<file path="src/rtl/tdm_demux.sv">
// Receive side of the TDM channel mux: aligns to the slot-0 sync marker and
// scatters each slot sample of the shared lane into its own registered channel.
module tdm_demux #(
  parameter int unsigned NUM_CH = 4,
  parameter int unsigned DATA_W = 8,
  parameter int unsigned CNT_W  = 2
) (
  input  logic                     clk,
  input  logic                     rst_n,
  input  logic                     en,
  input  logic                     sync,
  input  logic [DATA_W-1:0]        din,
  output logic [NUM_CH*DATA_W-1:0] dout,
  output logic [NUM_CH-1:0]        dvalid,
  output logic                     frame_done,
  output logic                     locked,
  output logic [CNT_W-1:0]         slot,
  output logic                     err
);

  typedef enum logic [0:0] {StHunt, StLocked} state_e;

  state_e r_state;

  localparam logic [CNT_W-1:0]  LastSlot = CNT_W'(NUM_CH - 1);
  localparam logic [NUM_CH-1:0] Ch0Bit   = NUM_CH'(1);

  assign locked = (r_state == StLocked);

  always_ff @(posedge clk or negedge rst_n) begin
    if (!rst_n) begin
      r_state    <= StHunt;
      slot       <= '0;
      dout       <= '0;
      dvalid     <= '0;
      frame_done <= 1'b0;
      err        <= 1'b0;
    end else begin
      dvalid     <= '0;
      frame_done <= 1'b0;
      err        <= 1'b0;
      if (en) begin
        case (r_state)
          StHunt: begin
            if (sync) begin
              dout[DATA_W-1:0] <= din;
              dvalid           <= Ch0Bit;
              slot             <= CNT_W'(1);
              r_state          <= StLocked;
            end
          end
          StLocked: begin
            if (sync) begin
              // Sync always realigns to slot 0; arriving early is still an error.
              dout[DATA_W-1:0] <= din;
              dvalid           <= Ch0Bit;
              slot             <= CNT_W'(1);
              err              <= (slot != '0);
            end else if (slot == '0) begin
              err     <= 1'b1;
              slot    <= '0;
              r_state <= StHunt;
            end else begin
              for (int k = 1; k < int'(NUM_CH); k++) begin
                if (slot == CNT_W'(k)) dout[k*DATA_W +: DATA_W] <= din;
              end
              dvalid <= Ch0Bit << slot;
              if (slot == LastSlot) begin
                frame_done <= 1'b1;
                slot       <= '0;
              end else begin
                slot <= slot + CNT_W'(1);
              end
            end
          end
          default: r_state <= StHunt;
        endcase
      end
    end
  end

endmodule

</file>
<file path="config.mk">
export PLATFORM = asap7
export DESIGN_NAME = tdm_demux
export DESIGN_NICKNAME = d
export VERILOG_FILES = /design/src/rtl/tdm_demux.sv
export SDC_FILE = /design/constraint.sdc
export NUM_CORES = 1
export LEC_CHECK = 0
export ABC_CLOCK_PERIOD_IN_PS = 170
export BUFFER_PORTS_ARGS = -buffer_cell BUFx2_ASAP7_75t_R
export CAP_MARGIN = 15
export CORE_UTILIZATION = 41
export CORNER = BC
export DETAILED_ROUTE_END_ITERATION = 12
export GPL_ROUTABILITY_DRIVEN = 0
export PLACE_DENSITY = 0.73
export SETUP_SLACK_MARGIN = 10.0
export SLEW_MARGIN = 20
export SYNTH_ARGS = -nofsm -noshare
export SYNTH_HDL_FRONTEND = slang
export SYNTH_SLANG_ARGS = --single-unit
</file>
<file path="constraint.sdc">
# times in ps, capacitances in fF
create_clock -name clk -period 170 [get_ports clk]
set_input_delay 25.5 -clock clk [delete_from_list [all_inputs] [get_ports clk]]
set_output_delay 25.5 -clock clk [all_outputs]
set_load 0.5 [all_outputs]
</file>
==> impl_metrics.csv, run 1 <==
group,metric,value,unit
floorplan,die_y,10.1,um
hold_path,hold_path.class,"input pin to async pin",
run,maxCapViolations,0,
routing,wl,576,um
setup_path,worst-setup-path-type,"register to output pin",
placement,place_inst,323,
finish,syn_to_final_growth,29.9,%
timing,finClkSkew,3.28,ps
pwr,vdd.ir_drop.worst,6.59,mV
logic_synthesis,synth_common_cells,"INVx1, DFFASRHQNx1, AO21x1",
clocking,cts_root_buf,"BUFx2",
floorplan,die_w,10.1,um
clocking,tritoncts,"built",
setup_path,r2r_slack,7,ps
setup_path,startpoint_type,"register",
logic_synthesis,yosysMostFrequentCell,"INVx1",
setup_path,rr_startpoint,"locked",
setup_path,r2r_cells,3,
logic_synthesis,synth_seq_cells,40,
logic_synthesis,syn_avg_cell_area,0.146,um^2
finish,fin_util,55.3,%
placement,dp_slack,15.1,ps
logic_synthesis,postSynth.asyncResetShare,100,%
outcome,status,"finished clean",
placement,io_buffers,52,
finish,final_area,34.9,um^2
grt,grt_usage,7.06,%
setup_path,required,145,ps
timing,finalCritPeriodShare,96.7,%
pwr,leakage,15.1,nW
logic_synthesis,yosysSeqAreaShare,56.5,%
finish,antennaDiodeCount,0,
clocking,cts_buffer_depth,2,
routing,postRouteAntennaNets,0,
timing,max_freq,6.08,GHz
logic_synthesis,syn-cell-area,26.8,um^2
routing,vias,2033,
finish,layout.cells.non_filler,341,
routing,viasPerCell,5.96,
clocking,insertion_delay,39,ps
timing,slew_viol_final,0,
grt,grt_max_degree,41,
setup_path,reg2reg_to,"dout[17]",
setup_path,cp_max_fo,8,
finish,final_nets,294,
logic_synthesis,synthDistinctLibCells,25,
logic_synthesis,synth_flop_cell,"DFFASRHQNx1",
floorplan,design.core.area,63.0,um^2
placement,dp_hpwl,401,um
floorplan,floorplan.initialDensity,42.6,%
grt,grt.overflow.total,0,
clocking,numCtsBuffers,5,
routing,wire_per_inst,1.69,um
timing,tightest_slew,130,ps
timing,finalSetupViolations,0,
pwr,pwr_density_cell,34900,mW/mm^2
logic_synthesis,yosys.area.top_type_share,56.5,%
logic_synthesis,yosys.area.top_type,"DFFASRHQNx1",
timing,hold_violations,0,
routing,drt_iter0_drc,49,
finish,final_layout_size_suffix_gt1_share,32.9,%
floorplan,die_area,102,um^2
timing,worst_slack,5.65,ps
timing,grt_setup_unrepaired,"yes",
clocking,cts.sinks,40,
grt,grt_pass1_vias,1883,
grt,grt_pass1_wl,898,um
pwr,power,0.00122,W
logic_synthesis,ys_warn_count,1,
routing,dr.pass1.iters,2,
setup_path,crit_arrival,139,ps
floorplan,ios,53,
timing,fin_crit,164,ps
placement,place_area,33.2,um^2
logic_synthesis,postSynthCellCount,184,
clocking,h-tree-depth,2,
clocking,clk_transition_reported_paths,26,ps
setup_path,endpoint_kind,"output pin",
timing,max-slew-margin-rel,59.4,%
logic_synthesis,synth_area_leaders,"DFFASRHQNx1, INVx1, AO21x1, AND5x1, OA21x2",
floorplan,row_count,29,
routing,drc,0,
state kept, by name (all words and copies together), names as in the netlist:
name and cells:
dvalid 4, err 1, slot 2, dout 32, locked 1
layout by cell type, fill, tap and decap left out, types with 2 or more instances in the layout:
master | Yosys | layout
AND4x1 | 8 | 8
DFFASRHQNx1 | 40 | 40
INVx1 | 45 | 44
OAI21x1 | 2 | 2
NOR2x2 | 2 | 2
BUFx2 | 6 | 58
AND5x1 | 8 | 8
AOI21x1 | 3 | 3
OR5x1 | 2 | 2
BUFx6f | 2 | 3
AO21x1 | 22 | 22
BUFx3 | 5 | 12
INVx2 | 2 | 3
AND3x1 | 10 | 10
TIEHIx1 | 1 | 40
OA21x2 | 9 | 9
OR3x1 | 9 | 9
area by class of cell:
| cell class | instances | area (um^2) |
|---|---|---|
| Clock buffer | 8 | 0.685 |
| Fill cell | 370 | 28.1 |
| Inverter | 47 | 2.10 |
| Multi-Input combinational cell | 82 | 8.27 |
| Sequential cell | 40 | 15.2 |
| Tap cell | 58 | 1.69 |
| Tie cell | 40 | 1.75 |
| Timing Repair Buffer | 66 | 5.21 |
routing by layer:
| layer | routed length, um | GRT usage, % |
|---|---|---|
| M2 | 206 | 15.2 |
| M3 | 270 | 13.8 |
| M4 | 73 | 3.28 |
| M5 | 26 | 2.49 |
| M6 | 0 | 0 |
| M7 | 0 | 0 |
cells by family after synthesis:
group / after synthesis / share of synthesized area, %
other: 1 / 0.163
buffers and inverters: 61 / 12.5
DFF: 40 / 56.5
xor gates and xnor gates: 1 / 0.598
and+or+nand+nor: 43 / 16.2
AOI/OAI and AO/OA: 38 / 14.0
worst max path at each step:
stage               startpoint        to  cells after the start
detailed placement      locked  dout[20]                      3
global route            locked    locked                      2
finish                  locked    locked                      2
global placement        locked  dout[20]                      3
floorplan              slot[0]  dout[10]                      4
CTS                     locked    locked                      2
worst max-delay path, cell delays in order, from the launching register on:
cell	delay, ps
DFFASRHQNx1	62
INVx2	21
BUFx3	16
per-stage QoR:
step / setup TNS [ps] / hold slack, ps
final: 0 / 9.24
after global routing: 0 / 9.06
after CTS: -2.19 / 9.62
after detailed placement: 0 / 40.1
after global placement: 0 / 40.1
after floorplan: 0 / 8.60
power breakdown:
part	switching (W)	total (W)	internal [W]	leakage, nW
sequential	0.0000483	0.000532	0.000483	4.56
clock	0.000112	0.000193	0.0000810	0.457
combinational	0.000226	0.000493	0.000267	10.1
total	0.000387	0.00122	0.000832	15.1
timing repair:
| action | CTS | global route |
|---|---|---|
| resized for setup | 4 | 0 |
| setup buffers | 1 | 9 |
| endpoints found under the setup margin | 5 | 4 |
| hold buffers | 0 | 0 |
Note: power is estimated with default switching activity, not from simulation.
==> run 2: changes to the inputs <==
Settings changed: ABC_CLOCK_PERIOD_IN_PS 170 to 150, PLACE_DENSITY 0.73 to 0.76.
Clock period 170 ps to 150 ps, I/O delays scaled along.
==> impl_metrics.csv, run 2 (synthesis results as in run 1) <==
group,metric,value,unit
outcome,status,"finished, violations left",
outcome,violations,"negative hold slack",
finish,multiInputGateArea,8.98,um^2
pwr,p_int,0.000964,W
clocking,cts.sinks,40,
finish,layout.filler_cells,361,
pwr,p_comb_share,42.5,%
clocking,numCtsBuffers,5,
pwr,p_seq_share,42.1,%
grt,grt.overflow.total,0,
grt,grt_pass1_vias,1826,
setup_path,worst-setup-path-type,"register to output pin",
routing,wire_per_inst,1.70,um
setup_path,crit_buf_inv,3,
pwr,pwr_density_cell,39500,mW/mm^2
clocking,tritoncts,"built",
finish,antennaDiodeCount,0,
placement,io_buffers,52,
routing,postRouteAntennaNets,0,
timing,finalSetupViolations,0,
timing,finClkSkew,2.70,ps
finish,reg_top3,"dout x32, dvalid x4, slot x2",
clocking,clk_transition_reported_paths,26,ps
finish,fin_util,57.1,%
floorplan,die_area,102,um^2
grt,grt_usage,7.32,%
routing,wl,588,um
hold_path,hold_path.class,"input pin to async pin",
finish,final_nets,299,
setup_path,path_common_cell,"BUFx6f",
clocking,h-tree-depth,2,
floorplan,design.core.area,63.0,um^2
timing,slew_viol_final,0,
setup_path,startpoint_type,"register",
timing,fin_crit,148,ps
floorplan,die_y,10.1,um
setup_path,required,128,ps
routing,vias,2052,
timing,finalCritPeriodShare,98.9,%
timing,max-slew-margin-rel,56.4,%
placement,place_area,33.4,um^2
setup_path,crit_family,"flip-flops",
routing,drc,0,
placement,dp_slack,1.58,ps
clocking,cts_root_buf,"BUFx2",
timing,grt_setup_unrepaired,"yes",
timing,tightest_slew,140,ps
finish,largest_register,"dout",
finish,ff_latch_area,15.2,um^2
pwr,leakage,16.3,nW
finish,final_layout_size_suffix_gt1_share,34.7,%
floorplan,row_count,29,
run,maxCapViolations,0,
finish,final_area,36.0,um^2
floorplan,die_w,10.1,um
floorplan,floorplan.initialDensity,42.6,%
grt,grt_max_degree,41,
grt,grt_pass1_wl,923,um
pwr,power,0.00142,W
routing,viasPerCell,5.93,
setup_path,cp_slowest_cell,"DFFASRHQNx1",
finish,mostFrequentLayoutCell,"BUFx2",
finish,largest_reg_flops,32,
setup_path,crit_arrival,126,ps
setup_path,path_cells,"BUFx6f > INVx4 > BUFx6f",
pwr,switchingPower,0.000457,W
setup_path,max_stage_delay,49,ps
pwr,vdd.ir_drop.worst,7.41,mV
pwr,switching_share,32.2,%
setup_path,cp_max_fo,5,
floorplan,ios,53,
routing,drt_iter0_drc,45,
setup_path,endpoint_kind,"output pin",
finish,layout.cells.non_filler,346,
clocking,hold_buffers,0,
routing,dr.pass1.iters,4,
placement,dp_hpwl,405,um
clocking,insertion_delay,38,ps
finish,syn_to_final_growth,34.1,%
timing,max_freq,6.74,GHz
timing,hold_violations,1,
placement,place_inst,325,
timing,worst_slack,1.72,ps
timing,hold_ws,-0.527,ps
clocking,cts_buffer_depth,2,
finish,final_cell_mix,"BUFx2, INVx1, DFFASRHQNx1, TIEHIx1, AO21x1",
pwr,power_frac_clock,15.4,%
==> run 2: layer usage <==
metal / vias to the layer above / GRT usage [%] / wire length [um] / part of all wire [%]
M6: 0 / 0 / 0 / 0
M7: - / 0 / 0 / 0
M5: 0 / 2.28 / 25 / 4.3
M2: 1079 / 17.1 / 206 / 35
M3: 169 / 13.4 / 270 / 46
M1: 770 / - / - / -
M4: 34 / 3.33 / 87 / 15
==> run 2: layout make-up <==
type                            count  area share, %
Tie cell                           40           4.86
Timing Repair Buffer               66           15.4
Inverter                           47           6.03
Tap cell                           58           4.70
Sequential cell                    40           42.1
Multi-Input combinational cell     87           24.9
Clock buffer                        8           1.90
==> run 2: what timing repair did <==
action / CTS / global route
resized for setup: 12 / 8
gates cloned: 3 / 2
pin swaps: 8 / 3
endpoints found under the setup margin: 32 / 31
setup buffers: 5 / 3
==> run 2: final timing paths <==
kind	from	end	slack, ps	cells past startpoint
hold reg to reg	dout[17]	dout[17]	40	1
max in group asynchronous	rst_n	dout[16]	115	1
setup reg to reg	locked	dout[28]	3	4
min in group clk	din[2]	dout[26]	9	3
setup / recovery	slot[0]	slot[0]	2	3
hold / removal	rst_n	err	-0.5	1
==> run 2: power by group through the flow <==
stage | registers [W] | logic [W] | clock network, W
floorplan | 0.000606 | 0.000330 | 0
global placement | 0.000616 | 0.000518 | 0
detailed placement | 0.000618 | 0.000520 | 0
CTS | 0.000599 | 0.000579 | 0.000220
global route | 0.000606 | 0.000641 | 0.000232
finish | 0.000598 | 0.000605 | 0.000219
==> run 2: metrics by stage <==
| stage | TNS [ps] | hold slack [ps] |
|---|---|---|
| after floorplan | 0 | 5.60 |
| after global placement | 0 | 39.8 |
| after detailed placement | 0 | 39.8 |
| after CTS | 0 | 6.34 |
| after global routing | -13.1 | 7.49 |
| final | 0 | -0.527 |
==> run 2: worst register-to-register path, stage by stage, from the launching register on <==
cell and delay, ps:
DFFASRHQNx1 50, BUFx3 22, NOR2x1 25, AND4x1 27, AO21x1 13
